`src/rtl/control_unit.sv`:
```
// Fetch/decode/execute sequencer for the 8-bit accumulator CPU.
// Moore FSM: every datapath control line is decoded from the current state and the IR opcode.
module control_unit (
  input  logic       clk,
  input  logic       reset,
  input  logic [7:0] instruction,
  input  logic       zeroFlag,
  output logic       writeEnableAC,
  output logic       writeEnableR,
  output logic       writeEnableMem,
  output logic       PCEnable,
  output logic       instructionRegisterEnable,
  output logic       MSBaddressEnable,
  output logic       LSBaddressEnable,
  output logic       zeroEnable,
  output logic       muxSelectPC,
  output logic       muxSelectZero,
  output logic       muxSelectAddress,
  output logic       muxSelectALUtoAC,
  output logic       muxSelectMEM_or_R_toAC,
  output logic [2:0] ALUselectLine,
  output logic       instrDone
);

  typedef enum logic [2:0] {
    S_FETCH   = 3'd0,
    S_DECODE  = 3'd1,
    S_ADDR_LO = 3'd2,
    S_ADDR_HI = 3'd3,
    S_EXEC    = 3'd4
  } state_t;

  state_t state_reg, state_next;

  logic [3:0] op;
  logic       legal;
  logic       is_nop;
  logic       is_addr_op;

  assign op         = instruction[3:0];
  assign legal      = (instruction[7:4] == 4'h0);
  assign is_nop     = !legal || (op == 4'h0);
  assign is_addr_op = legal && ((op == 4'h1) || (op == 4'h2) || (op == 4'h5) ||
                                (op == 4'h6) || (op == 4'h7));

  always_ff @(posedge clk) begin
    if (reset)
      state_reg <= S_FETCH;
    else
      state_reg <= state_next;
  end

  // Outputs are forced low while reset is high so no write can land on the reset edge.
  always_comb begin
    state_next                = S_FETCH;
    writeEnableAC             = 1'b0;
    writeEnableR              = 1'b0;
    writeEnableMem            = 1'b0;
    PCEnable                  = 1'b0;
    instructionRegisterEnable = 1'b0;
    MSBaddressEnable          = 1'b0;
    LSBaddressEnable          = 1'b0;
    zeroEnable                = 1'b0;
    muxSelectPC               = 1'b0;
    muxSelectZero             = 1'b0;
    muxSelectAddress          = 1'b0;
    muxSelectALUtoAC          = 1'b0;
    muxSelectMEM_or_R_toAC    = 1'b0;
    ALUselectLine             = 3'b000;
    instrDone                 = 1'b0;
    if (!reset) begin
      case (state_reg)
        S_FETCH: begin
          instructionRegisterEnable = 1'b1;
          PCEnable                  = 1'b1;
          state_next                = S_DECODE;
        end
        S_DECODE: begin
          if (is_nop) begin
            instrDone  = 1'b1;
            state_next = S_FETCH;
          end else if (is_addr_op) begin
            state_next = S_ADDR_LO;
          end else begin
            state_next = S_EXEC;
          end
        end
        S_ADDR_LO: begin
          LSBaddressEnable = 1'b1;
          PCEnable         = 1'b1;
          state_next       = S_ADDR_HI;
        end
        S_ADDR_HI: begin
          MSBaddressEnable = 1'b1;
          PCEnable         = 1'b1;
          state_next       = S_EXEC;
        end
        S_EXEC: begin
          instrDone  = 1'b1;
          state_next = S_FETCH;
          if (legal) begin
            case (op)
              4'h1: begin
                muxSelectAddress = 1'b1;
                muxSelectALUtoAC = 1'b1;
                writeEnableAC    = 1'b1;
              end
              4'h2: begin
                muxSelectAddress = 1'b1;
                writeEnableMem   = 1'b1;
              end
              4'h3: writeEnableR = 1'b1;
              4'h4: begin
                muxSelectALUtoAC       = 1'b1;
                muxSelectMEM_or_R_toAC = 1'b1;
                writeEnableAC          = 1'b1;
              end
              4'h5: begin
                muxSelectPC = 1'b1;
                PCEnable    = 1'b1;
              end
              4'h6: begin
                muxSelectPC = 1'b1;
                PCEnable    = zeroFlag;
              end
              4'h7: begin
                muxSelectPC = 1'b1;
                PCEnable    = ~zeroFlag;
              end
              default: begin
                if (op[3]) begin
                  writeEnableAC = 1'b1;
                  zeroEnable    = 1'b1;
                  ALUselectLine = op[2:0];
                  muxSelectZero = (op[2:0] == 3'b011);
                end
              end
            endcase
          end
        end
        default: state_next = S_FETCH;
      endcase
    end
  end

endmodule

```
`config.mk`:
```
export PLATFORM = ihp-sg13g2
export DESIGN_NAME = control_unit
export DESIGN_NICKNAME = d
export VERILOG_FILES = /design/src/rtl/control_unit.sv
export SDC_FILE = /design/constraint.sdc
export NUM_CORES = 1
export LEC_CHECK = 0
export BUFFER_PORTS_ARGS = -buffer_cell sg13g2_buf_2
export CORE_AREA = 18 18 81 84
export CTS_CLUSTER_SIZE = 5
export DETAILED_ROUTE_END_ITERATION = 10
export DIE_AREA = 0 0 99 102
export HOLD_SLACK_MARGIN = 0.03
export PLACE_DENSITY = 0.39
export SLEW_MARGIN = 10
export SYNTH_ARGS = -nofsm -noshare
export SYNTH_HDL_FRONTEND = slang
export SYNTH_SLANG_ARGS = --single-unit
```
`constraint.sdc`:
```
create_clock -name clk -period 2.7 [get_ports clk]
set_clock_uncertainty 0.2 [all_clocks]
set_input_delay 0.81 -clock clk [delete_from_list [all_inputs] [get_ports clk]]
set_output_delay 0.81 -clock clk [all_outputs]
set_load 0.02 [all_outputs]
```
==> results of run 1 <==
==> cell type report <==
type / instances / area, µm² / area share (%)
inverters: 3 / 16.33 / 1.661
flip-flops and latches: 3 / 147.0 / 14.94
clock buffers: 3 / 27.22 / 2.768
clock inverters: 1 / 5.443 / 0.5535
tie cells: 3 / 21.77 / 2.214
multi-input cells: 46 / 475.4 / 48.34
repair buffers: 33 / 290.3 / 29.52
==> worst paths after layout <==
| check | startpoint | depth (start not counted) | end |
|---|---|---|---|
| max reg2reg | state_reg[1] | 4 | state_reg[1] |
| min reg2reg | state_reg[2] | 1 | state_reg[0] |
| max | instruction[6] | 6 | muxSelectAddress |
| min | state_reg[2] | 1 | state_reg[0] |
==> critical path, stage by stage <==
cell and delay [ns]:
buf_2 0.06, nor4_2 0.15, nand3_1 0.14, buf_1 0.13, nor4_1 0.15, buf_2 0.14
==> report_power, final <==
| group | switching (mW) | total [mW] | internal (mW) |
|---|---|---|---|
| Sequential | 0.00106 | 0.0625 | 0.0614 |
| Combinational | 0.0151 | 0.0263 | 0.0112 |
| Clock | 0.0147 | 0.0376 | 0.0228 |
==> metal layers <==
metal   up-vias  GRT usage (%)  part of all wire, %
Metal1      261              -                    -
Metal2      186          6.582                   49
Metal3        4          5.017                   51
Metal4        0              0                 0.31
Metal5        -              0                    0
==> metrics by stage <==
step	total power [mW]	utilization, %	area, µm²	worst slack, ns
floorplan	0.07737	-	676.8	0.1520
global placement	0.08941	23.35	936.2	0.1083
detailed placement	0.08936	23.35	936.2	0.08991
CTS	0.1269	24.16	968.9	0.08193
global route	0.1329	24.52	983.4	0.006829
finish	0.1264	24.52	983.4	0.1118
==> kinds of logic after synthesis <==
group	count (synthesis)	synth area share, %
AOI/OAI and AO/OA	6	8.767
xor gates and xnor gates	3	6.575
buffers and inverters	6	7.123
DFF	3	22.19
other	1	1.096
and+or+nand+nor	37	54.25
==> cells in the final DEF (no fill, tap or decap) <==
| cell | count |
|---|---|
| nand3b_1 | 2 |
| nand2b_1 | 1 |
| nor2b_1 | 3 |
| nor4_1 | 2 |
| o21ai_1 | 3 |
| nand3_1 | 2 |
| nor4_2 | 3 |
| nor3_1 | 6 |
| nor2_2 | 1 |
| nor2_1 | 4 |
| xor2_1 | 1 |
| or2_1 | 1 |
| or2_2 | 1 |
| and3_1 | 1 |
| buf_2 | 31 |
| nand2_1 | 6 |
| inv_1 | 4 |
| tiehi | 3 |
| a21oi_1 | 2 |
| xnor2_1 | 2 |
| a21o_1 | 1 |
| buf_1 | 5 |
| dfrbpq_1 | 3 |
| and2_1 | 4 |
==> Yosys cell counts (all sizes together) (2+ instances only) <==
cell	count
and2	4
nor4	5
inv	3
nand3b	2
dfrbpq	3
nand3	2
nor2	5
a21oi	2
buf	3
or2	2
nor2b	3
o21ai	3
nand2	6
xnor2	2
nor3	6
==> impl_metrics.xml, run 1 <==
<?xml version="1.0" encoding="UTF-8"?>
<metrics>
  <group name="synth">
    <metric name="synth_warnings" unit="">1</metric>
    <metric name="synth.avg_cell_area" unit="µm²">11.83</metric>
    <metric name="synth_cells" unit="">56</metric>
    <metric name="synth_seq_area_share" unit="%">22.19</metric>
    <metric name="yosys_register_bits" unit="">3</metric>
    <metric name="synth.lib_cells_used.distinct" unit="">24</metric>
    <metric name="yosys.area.top_type_share" unit="%">22.19</metric>
    <metric name="synth_area_leaders" unit="">dfrbpq_1, nor3_1, nand2_1, nor4_2, and2_1</metric>
    <metric name="syn-cell-area" unit="µm²">662.3</metric>
    <metric name="synth_largest_area_cell" unit="">dfrbpq_1</metric>
    <metric name="synth_flop_cell" unit="">dfrbpq_1</metric>
  </group>
  <group name="run">
    <metric name="total_of_max_cap_violations" unit="">0</metric>
  </group>
  <group name="clock_tree">
    <metric name="tritoncts" unit="">built</metric>
    <metric name="worstSkewPairLatency" unit="ns">0.14</metric>
    <metric name="cts.repair.resized" unit="">0</metric>
    <metric name="clkTransAtPathRegs" unit="ns">0.03</metric>
    <metric name="cts_htree_levels" unit="">1</metric>
    <metric name="cts_hold_buffers" unit="">0</metric>
    <metric name="ctsLongestPathBuffers" unit="">2</metric>
    <metric name="numClockSinks" unit="">3</metric>
    <metric name="cts_buffers" unit="">3</metric>
    <metric name="library_cell_used_as_clock_root_buffer" unit="">buf_2</metric>
    <metric name="cts_setup_buffers" unit="">0</metric>
  </group>
  <group name="drt">
    <metric name="initialDrtViolationCount" unit="">26</metric>
    <metric name="metal2_length" unit="µm">948</metric>
    <metric name="ant_nets" unit="">0</metric>
    <metric name="metal3WireLength" unit="µm">985</metric>
    <metric name="route.final.wire_length" unit="µm">1939</metric>
    <metric name="drt_first_pass_iters" unit="">4</metric>
    <metric name="drcViolationCount" unit="">0</metric>
    <metric name="detailroute.wirelength.metal4" unit="µm">6</metric>
    <metric name="vias_per_cell" unit="">4.902</metric>
    <metric name="wire_per_inst" unit="µm">21.08</metric>
    <metric name="num_vias" unit="">451</metric>
  </group>
  <group name="critical_path">
    <metric name="worstSetupPathType" unit="">in2out</metric>
    <metric name="critical_path_end_type" unit="">output pin</metric>
    <metric name="timing.critical_path.required" unit="ns">1.69</metric>
    <metric name="critical_path_fanouts_max" unit="">5</metric>
    <metric name="rrSetupSlack" unit="ns">1.77</metric>
    <metric name="start_kind" unit="">input port</metric>
    <metric name="timing.critical_path.arrival" unit="ns">1.58</metric>
  </group>
  <group name="pwr">
    <metric name="pwr_density_cell" unit="mW/mm²">128.6</metric>
    <metric name="leakagePower" unit="nW">188.7</metric>
    <metric name="worst_ir_drop_vdd" unit="mV">0.1644</metric>
  </group>
  <group name="global_routing">
    <metric name="vias_in_the_first_global_route" unit="">491</metric>
    <metric name="grt_max_degree" unit="">9</metric>
    <metric name="grt_pass1_wl" unit="µm">3067</metric>
    <metric name="globalRoute.totalOverflow" unit="">0</metric>
    <metric name="grt_antenna_before_repair" unit="">0</metric>
    <metric name="groute.usage.overall" unit="%">2.868</metric>
  </group>
  <group name="sta">
    <metric name="timing_hold_violations_final" unit="">0</metric>
    <metric name="fin_setup_tns" unit="ns">0</metric>
    <metric name="final.hold.worst_slack" unit="ns">0.08782</metric>
    <metric name="worst_slew_pin_slew" unit="ns">0.1897</metric>
    <metric name="min_period_over_period" unit="%">95.86</metric>
    <metric name="unrepaired_setup_endpoints_after_global_routing" unit="">false</metric>
    <metric name="drv_slew" unit="">0</metric>
    <metric name="achievable-frequency" unit="MHz">386.4</metric>
    <metric name="max_slew_margin" unit="%">92.44</metric>
    <metric name="finalWorstPathRequiredPeriod" unit="ns">2.588</metric>
    <metric name="fanout_violations" unit="">0</metric>
    <metric name="timing.final.setup_violations" unit="">0</metric>
  </group>
  <group name="die">
    <metric name="die_height" unit="µm">102</metric>
    <metric name="top_level_ports" unit="">28</metric>
    <metric name="fp.dieW" unit="µm">99</metric>
    <metric name="design.die.area" unit="mm²">0.01010</metric>
    <metric name="coreArea" unit="mm²">0.004010</metric>
    <metric name="initial_utilization" unit="%">16.52</metric>
    <metric name="n_tap_cell" unit="">0</metric>
    <metric name="row_count" unit="">17</metric>
  </group>
  <group name="final_layout">
    <metric name="layout_fillers" unit="">308</metric>
    <metric name="relative_area_change_from_synthesis_to_final_layout" unit="%">48.49</metric>
    <metric name="fin_cells" unit="">92</metric>
    <metric name="diodes_inserted" unit="">0</metric>
    <metric name="largest_reg_flops" unit="">3</metric>
    <metric name="layout-drive-gt1-share" unit="%">39.13</metric>
    <metric name="nNetsFinal" unit="">104</metric>
  </group>
  <group name="placed_design">
    <metric name="routabilityCongestion" unit="">0.5775</metric>
    <metric name="io_buffers" unit="">27</metric>
    <metric name="dp_cells" unit="">88</metric>
    <metric name="dp_hpwl" unit="µm">1669</metric>
  </group>
  <group name="min_path">
    <metric name="holdCritPathClass" unit="">reg2reg</metric>
  </group>
  <group name="run_status">
    <metric name="outcome" unit="">completed</metric>
  </group>
</metrics>
No activity file was read; power rests on OpenSTA's default activity.
==> run 2, diff against run 1 <==
--- a/config.mk
+++ b/config.mk
@@ -5,6 +5,7 @@
 export SDC_FILE = /design/constraint.sdc
 export NUM_CORES = 1
 export LEC_CHECK = 0
+export ABC_AREA = 1
 export BUFFER_PORTS_ARGS = -buffer_cell sg13g2_buf_2
 export CORE_AREA = 18 18 81 84
 export CTS_CLUSTER_SIZE = 5
@@ -12,6 +13,7 @@
 export DIE_AREA = 0 0 99 102
 export HOLD_SLACK_MARGIN = 0.03
 export PLACE_DENSITY = 0.39
+export REMOVE_ABC_BUFFERS = 1
 export SLEW_MARGIN = 10
 export SYNTH_ARGS = -nofsm -noshare
 export SYNTH_HDL_FRONTEND = slang
==> run 2 against run 1 <==
Effect of this change:
- sequential share of layout area increased by 0.45 points
- clock power barely moved
- first-iteration DRC count down 15%
- wire length unchanged
- count of clock-buffer cells in the layout did not move
- sequential power shrank 0.8%
- core utilization is 0.72 points lower
- worst setup slack gained 0.032 ns
- global-route usage did not move
- die area is the same
- via count is 12% higher
- critical path type unchanged
- highest routed layer unchanged
==> impl_metrics.xml, run 2 <==
<?xml version="1.0" encoding="UTF-8"?>
<metrics>
  <group name="sta">
    <metric name="unrepaired_setup_endpoints_after_global_routing" unit="">false</metric>
    <metric name="timing.final.setup_violations" unit="">0</metric>
    <metric name="min_period_over_period" unit="%">94.66</metric>
    <metric name="fanout_violations" unit="">0</metric>
    <metric name="timing_hold_violations_final" unit="">0</metric>
    <metric name="achievable-frequency" unit="MHz">391.3</metric>
    <metric name="drv_slew" unit="">0</metric>
    <metric name="worst_slew_pin_slew" unit="ns">0.1547</metric>
    <metric name="max_slew_margin" unit="%">93.83</metric>
    <metric name="fin_setup_tns" unit="ns">0</metric>
    <metric name="finalWorstPathRequiredPeriod" unit="ns">2.556</metric>
  </group>
  <group name="run_status">
    <metric name="outcome" unit="">completed</metric>
  </group>
  <group name="min_path">
    <metric name="number_of_instances_on_the_worst_hold_path" unit="">1</metric>
    <metric name="holdCritPathClass" unit="">reg2reg</metric>
    <metric name="min_from" unit="">state_reg[0]</metric>
  </group>
  <group name="synth">
    <metric name="yosys.cell_count.top_type" unit="">nor2_1</metric>
    <metric name="synth.lib_cells_used.distinct" unit="">13</metric>
    <metric name="synth_flop_cell" unit="">dfrbpq_1</metric>
    <metric name="synth_largest_area_cell" unit="">nor2_1</metric>
    <metric name="synth_seq_area_share" unit="%">22.19</metric>
    <metric name="synth_top_cells_by_count" unit="">nor2_1, nand2_1, inv_1</metric>
    <metric name="syn-cell-area" unit="µm²">662.3</metric>
    <metric name="synth.avg_cell_area" unit="µm²">9.328</metric>
    <metric name="yosys_register_bits" unit="">3</metric>
    <metric name="yosys.area.top_type_share" unit="%">26.30</metric>
    <metric name="synth_cells" unit="">71</metric>
    <metric name="synth_area_leaders" unit="">nor2_1, dfrbpq_1, nand2_1, nand3_1, inv_1</metric>
    <metric name="synth_warnings" unit="">1</metric>
  </group>
  <group name="final_layout">
    <metric name="largest_reg_flops" unit="">3</metric>
    <metric name="final_cell_mix" unit="">buf_2, nor2_1, nand2_1, inv_1, nand3_1</metric>
    <metric name="layout.cells.most_common" unit="">buf_2</metric>
    <metric name="nNetsFinal" unit="">116</metric>
    <metric name="layout-drive-gt1-share" unit="%">32.69</metric>
    <metric name="fin_cells" unit="">104</metric>
    <metric name="multi_input_area" unit="µm²">440.9</metric>
    <metric name="final_core_util" unit="%">23.80</metric>
    <metric name="postLayoutCellArea" unit="µm²">954.4</metric>
    <metric name="ff_latch_area" unit="µm²">147.0</metric>
    <metric name="relative_area_change_from_synthesis_to_final_layout" unit="%">44.11</metric>
    <metric name="diodes_inserted" unit="">0</metric>
    <metric name="layout_fillers" unit="">323</metric>
  </group>
  <group name="critical_path">
    <metric name="worstSetupPathDepth" unit="">7</metric>
    <metric name="worstSetupPathType" unit="">in2out</metric>
    <metric name="critical_path.n_buffers_inverters" unit="">3</metric>
    <metric name="max_stage_delay" unit="ns">0.15</metric>
    <metric name="crit-reg2reg-launch" unit="">state_reg[2]</metric>
    <metric name="worst-r2r-cell-count" unit="">5</metric>
    <metric name="cell_repeated_most_along_the_worst_path" unit="">buf_2</metric>
    <metric name="critical_path_end_type" unit="">output pin</metric>
    <metric name="cp_launch_point" unit="">reset</metric>
    <metric name="crit_path_top_delay_cell" unit="">nor2_2</metric>
    <metric name="timing.critical_path.required" unit="ns">1.69</metric>
    <metric name="rrSetupSlack" unit="ns">1.75</metric>
    <metric name="path_delay_family" unit="">simple AND/OR/NAND/NOR gates</metric>
    <metric name="timing.critical_path.arrival" unit="ns">1.55</metric>
    <metric name="path_cells" unit="">buf_2, inv_2, nand3_1, nor2_2, nand2_1, o21ai_1, buf_2</metric>
    <metric name="critical_path_fanouts_max" unit="">6</metric>
    <metric name="start_kind" unit="">input port</metric>
  </group>
  <group name="drt">
    <metric name="metal3WireLength" unit="µm">1021</metric>
    <metric name="metal2_length" unit="µm">914</metric>
    <metric name="detailroute.wirelength.metal4" unit="µm">2</metric>
    <metric name="drcViolationCount" unit="">0</metric>
    <metric name="num_vias" unit="">504</metric>
    <metric name="route.final.wire_length" unit="µm">1939</metric>
    <metric name="vias_per_cell" unit="">4.846</metric>
    <metric name="drt_first_pass_iters" unit="">4</metric>
    <metric name="ant_nets" unit="">0</metric>
    <metric name="wire_per_inst" unit="µm">18.64</metric>
    <metric name="initialDrtViolationCount" unit="">22</metric>
  </group>
  <group name="global_routing">
    <metric name="grt_antenna_before_repair" unit="">0</metric>
    <metric name="globalRoute.totalOverflow" unit="">0</metric>
    <metric name="grt_pass1_wl" unit="µm">3189</metric>
    <metric name="groute.usage.overall" unit="%">2.868</metric>
    <metric name="grt_max_degree" unit="">7</metric>
    <metric name="vias_in_the_first_global_route" unit="">526</metric>
  </group>
  <group name="placed_design">
    <metric name="area_post_placement" unit="µm²">921.7</metric>
    <metric name="dp_hpwl" unit="µm">1746</metric>
    <metric name="io_buffers" unit="">27</metric>
    <metric name="routabilityCongestion" unit="">0.4751</metric>
    <metric name="dp_cells" unit="">100</metric>
  </group>
  <group name="clock_tree">
    <metric name="cts_hold_buffers" unit="">0</metric>
    <metric name="cts.repair.resized" unit="">0</metric>
    <metric name="numClockSinks" unit="">3</metric>
    <metric name="ctsLongestPathBuffers" unit="">2</metric>
    <metric name="tritoncts" unit="">built</metric>
    <metric name="cts_htree_levels" unit="">1</metric>
    <metric name="clkTransAtPathRegs" unit="ns">0.03</metric>
    <metric name="cts_buffers" unit="">3</metric>
    <metric name="cts_setup_buffers" unit="">0</metric>
    <metric name="worstSkewPairLatency" unit="ns">0.14</metric>
    <metric name="library_cell_used_as_clock_root_buffer" unit="">buf_2</metric>
  </group>
  <group name="die">
    <metric name="coreArea" unit="mm²">0.004010</metric>
    <metric name="design.die.area" unit="mm²">0.01010</metric>
    <metric name="n_tap_cell" unit="">0</metric>
    <metric name="top_level_ports" unit="">28</metric>
    <metric name="die_height" unit="µm">102</metric>
    <metric name="fp.dieW" unit="µm">99</metric>
    <metric name="row_count" unit="">17</metric>
    <metric name="initial_utilization" unit="%">16.52</metric>
  </group>
  <group name="pwr">
    <metric name="leakagePower" unit="nW">188.3</metric>
    <metric name="pwr_density_cell" unit="mW/mm²">128.6</metric>
    <metric name="worst_ir_drop_vdd" unit="mV">1.072</metric>
  </group>
  <group name="run">
    <metric name="total_of_max_cap_violations" unit="">0</metric>
  </group>
</metrics>
## run 2: cell type report
| type | count | share of cell area (%) |
|---|---|---|
| multi-input cells | 55 | 46.20 |
| flip-flops and latches | 3 | 15.40 |
| repair buffers | 27 | 25.67 |
| clock buffers | 3 | 2.852 |
| tie cells | 3 | 2.281 |
| clock inverters | 1 | 0.5703 |
| inverters | 12 | 7.034 |
## run 2: cells by family (layout without fill, tap and decap cells)
kind of cell	count (synthesis)	count (layout)	share of synthesized area (%)
AO/OA/AOI/OAI	6	6	8.219
flip-flops	3	3	22.19
AND/OR/NAND/NOR	49	49	58.36
buffers and inverters	12	43	10.14
other	1	3	1.096
## run 2: per-stage QoR
stage	hold WS, ns	power, mW	setup WS [ns]
after floorplan	0.06737	0.07519	0.3087
after global placement	0.09049	0.08644	0.1334
after detailed placement	0.08845	0.08627	0.1325
after CTS	0.09700	0.1237	0.1314
after global routing	0.1414	0.1309	0.05585
final	0.09102	0.1228	0.1443
## run 2: layer usage
layer	share of wire [%]	global-route usage, %	vias up
Metal5	0	0	-
Metal4	0.10	0	0
Metal3	53	4.757	2
Metal2	47	6.911	221
Metal1	-	-	281
## run 2: power breakdown
group | total [mW] | internal (mW) | switching, mW
sequential | 0.0620 | 0.0614 | 0.000609
clock | 0.0374 | 0.0227 | 0.0145
combinational | 0.0233 | 0.00917 | 0.0142
## run 2: worst paths after layout
check,to
worst min register to register,state_reg[0]
worst max-delay path,muxSelectAddress
worst min-delay path,state_reg[0]
worst max register to register,state_reg[1]
## run 2: worst register-to-register path, delay by kind of cell (launching register included)
family	cells	stage delay, ns
buf+inv	1	0.06
flops	1	0.18
simple gates	4	0.40
==> run 3, diff against run 2 <==
--- a/config.mk
+++ b/config.mk
@@ -13,6 +13,7 @@
 export DIE_AREA = 0 0 99 102
 export HOLD_SLACK_MARGIN = 0.03
 export PLACE_DENSITY = 0.39
+export RECOVER_POWER = 25
 export REMOVE_ABC_BUFFERS = 1
 export SLEW_MARGIN = 10
 export SYNTH_ARGS = -nofsm -noshare
==> run 3 against run 2 <==
Effect of this change:
- clock power about the same
- via count is the same
- worst setup slack lost 0.026 ns
- critical endpoint unchanged
==> impl_metrics.xml, run 3 (same netlist as run 2, synthesis figures left out) <==
<?xml version="1.0" encoding="UTF-8"?>
<metrics>
  <group name="die">
    <metric name="design.die.area" unit="mm²">0.01010</metric>
    <metric name="n_tap_cell" unit="">0</metric>
    <metric name="coreArea" unit="mm²">0.004010</metric>
    <metric name="initial_utilization" unit="%">16.52</metric>
    <metric name="fp.dieW" unit="µm">99</metric>
    <metric name="row_count" unit="">17</metric>
    <metric name="die_height" unit="µm">102</metric>
    <metric name="top_level_ports" unit="">28</metric>
  </group>
  <group name="placed_design">
    <metric name="setup_slack_placement" unit="ns">0.1325</metric>
    <metric name="routabilityCongestion" unit="">0.4751</metric>
    <metric name="area_post_placement" unit="µm²">921.7</metric>
    <metric name="io_buffers" unit="">27</metric>
    <metric name="dp_cells" unit="">100</metric>
    <metric name="dp_hpwl" unit="µm">1746</metric>
  </group>
  <group name="clock_tree">
    <metric name="worstSkewPairLatency" unit="ns">0.14</metric>
    <metric name="library_cell_used_as_clock_root_buffer" unit="">buf_2</metric>
    <metric name="ctsLongestPathBuffers" unit="">2</metric>
    <metric name="numClockSinks" unit="">3</metric>
    <metric name="cts_buffers" unit="">3</metric>
    <metric name="cts_htree_levels" unit="">1</metric>
    <metric name="tritoncts" unit="">built</metric>
    <metric name="cts.repair.resized" unit="">0</metric>
    <metric name="clkTransAtPathRegs" unit="ns">0.03</metric>
    <metric name="cts_setup_buffers" unit="">0</metric>
    <metric name="cts_hold_buffers" unit="">0</metric>
  </group>
  <group name="global_routing">
    <metric name="grt_pass1_wl" unit="µm">3189</metric>
    <metric name="vias_in_the_first_global_route" unit="">526</metric>
    <metric name="grt_antenna_before_repair" unit="">0</metric>
    <metric name="global_route_metal2_usage" unit="%">6.911</metric>
    <metric name="groute.usage.overall" unit="%">2.868</metric>
    <metric name="groute.layer.metal3.usage" unit="%">4.757</metric>
    <metric name="globalRoute.totalOverflow" unit="">0</metric>
    <metric name="metal4_usage" unit="%">0</metric>
    <metric name="grt_max_degree" unit="">7</metric>
    <metric name="top_usage_layer" unit="">Metal2</metric>
  </group>
  <group name="drt">
    <metric name="drcViolationCount" unit="">0</metric>
    <metric name="route.final.wire_length" unit="µm">1938</metric>
    <metric name="drt_first_pass_iters" unit="">4</metric>
    <metric name="ant_nets" unit="">0</metric>
    <metric name="wire_per_inst" unit="µm">18.63</metric>
    <metric name="initialDrtViolationCount" unit="">21</metric>
    <metric name="vias_per_cell" unit="">4.846</metric>
    <metric name="num_vias" unit="">504</metric>
  </group>
  <group name="critical_path">
    <metric name="worstSetupPathType" unit="">in2out</metric>
    <metric name="critical_path_fanouts_max" unit="">6</metric>
    <metric name="timing.critical_path.arrival" unit="ns">1.57</metric>
    <metric name="start_kind" unit="">input port</metric>
    <metric name="timing.critical_path.required" unit="ns">1.69</metric>
    <metric name="critical_path_end_type" unit="">output pin</metric>
  </group>
  <group name="sta">
    <metric name="fanout_violations" unit="">0</metric>
    <metric name="min_period_over_period" unit="%">95.62</metric>
    <metric name="max_slew_margin" unit="%">93.83</metric>
    <metric name="achievable-frequency" unit="MHz">387.3</metric>
    <metric name="fin_setup_tns" unit="ns">0</metric>
    <metric name="unrepaired_setup_endpoints_after_global_routing" unit="">false</metric>
    <metric name="finalWorstPathRequiredPeriod" unit="ns">2.582</metric>
    <metric name="drv_slew" unit="">0</metric>
    <metric name="timing.final.setup_violations" unit="">0</metric>
    <metric name="worst_slew_pin_slew" unit="ns">0.1547</metric>
    <metric name="timing_hold_violations_final" unit="">0</metric>
    <metric name="final_critical_path_setup_slack" unit="ns">0.1183</metric>
  </group>
  <group name="final_layout">
    <metric name="layout-drive-gt1-share" unit="%">27.88</metric>
    <metric name="nNetsFinal" unit="">116</metric>
    <metric name="largest_reg_flops" unit="">3</metric>
    <metric name="relative_area_change_from_synthesis_to_final_layout" unit="%">42.74</metric>
    <metric name="layout.cells.most_common" unit="">buf_2</metric>
    <metric name="postLayoutCellArea" unit="µm²">945.3</metric>
    <metric name="final_cell_mix" unit="">buf_2, nor2_1, inv_1</metric>
    <metric name="diodes_inserted" unit="">0</metric>
    <metric name="fin_cells" unit="">104</metric>
  </group>
  <group name="pwr">
    <metric name="post-layout-total-power" unit="µW">122.1</metric>
    <metric name="power.share.switching" unit="%">23.86</metric>
    <metric name="p_clk_share" unit="%">30.6</metric>
    <metric name="power_frac_comb" unit="%">18.6</metric>
    <metric name="cell_internal_pwr" unit="µW">92.77</metric>
    <metric name="power_frac_seq" unit="%">50.8</metric>
    <metric name="leakagePower" unit="nW">187.9</metric>
    <metric name="pwr_density_cell" unit="mW/mm²">129.2</metric>
    <metric name="worst_ir_drop_vdd" unit="mV">1.071</metric>
    <metric name="net-switching-power" unit="µW">29.13</metric>
  </group>
  <group name="run">
    <metric name="total_of_max_cap_violations" unit="">0</metric>
  </group>
  <group name="run_status">
    <metric name="outcome" unit="">completed</metric>
  </group>
  <group name="min_path">
    <metric name="holdCritPathClass" unit="">reg2reg</metric>
  </group>
</metrics>
run 3: cell count changes in the layout (fill, tap and decap cells not counted):
cell	change
buf_2	-4
buf_1	+4
inv_1	+1
inv_2	-1
run 3: critical path: stages:
cell	delay (ns)
buf_1	0.06
inv_1	0.06
nand3_1	0.13
nor2_2	0.15
nand2_1	0.12
o21ai_1	0.12
buf_2	0.13
run 3: per-stage QoR:
stage	hold slack (ns)	util, %
after floorplan	0.06737	-
after global routing	0.1414	23.57
after detailed placement	0.08845	22.99
final	0.09102	23.57
after CTS	0.09700	23.80
after global placement	0.09049	22.99
run 3: final timing paths:
kind | start | endpoint | slack [ns] | cells after the start
max | reset | muxSelectAddress | 0.12 | 7
max reg2reg | state_reg[2] | state_reg[1] | 1.74 | 5
min reg2reg | state_reg[0] | state_reg[0] | 0.09 | 1
min | state_reg[0] | state_reg[0] | 0.09 | 1
run 3: final cells by class:
type,instances,area [µm²]
clock buffer,3,27.22
clock inverter,1,5.443
fill,324,3065
inverter,12,65.32
multi-input combinational,55,440.9
sequential,3,147.0
tie,3,21.77
timing repair buffer,27,237.7
run 3: power groups by stage:
stage / combinational (mW) / sequential (mW) / clock (mW)
detailed placement: 0.0237 / 0.0625 / 0
global placement: 0.0239 / 0.0626 / 0
CTS: 0.0238 / 0.0620 / 0.0379
global route: 0.0264 / 0.0622 / 0.0416
floorplan: 0.0127 / 0.0624 / 0
finish: 0.0227 / 0.0620 / 0.0374
run 3: layer usage:
metal   wire [µm]  vias to the layer above
Metal5          0                        -
Metal4          2                        0
Metal3       1025                        2
Metal2        909                      221
Metal1          -                      281
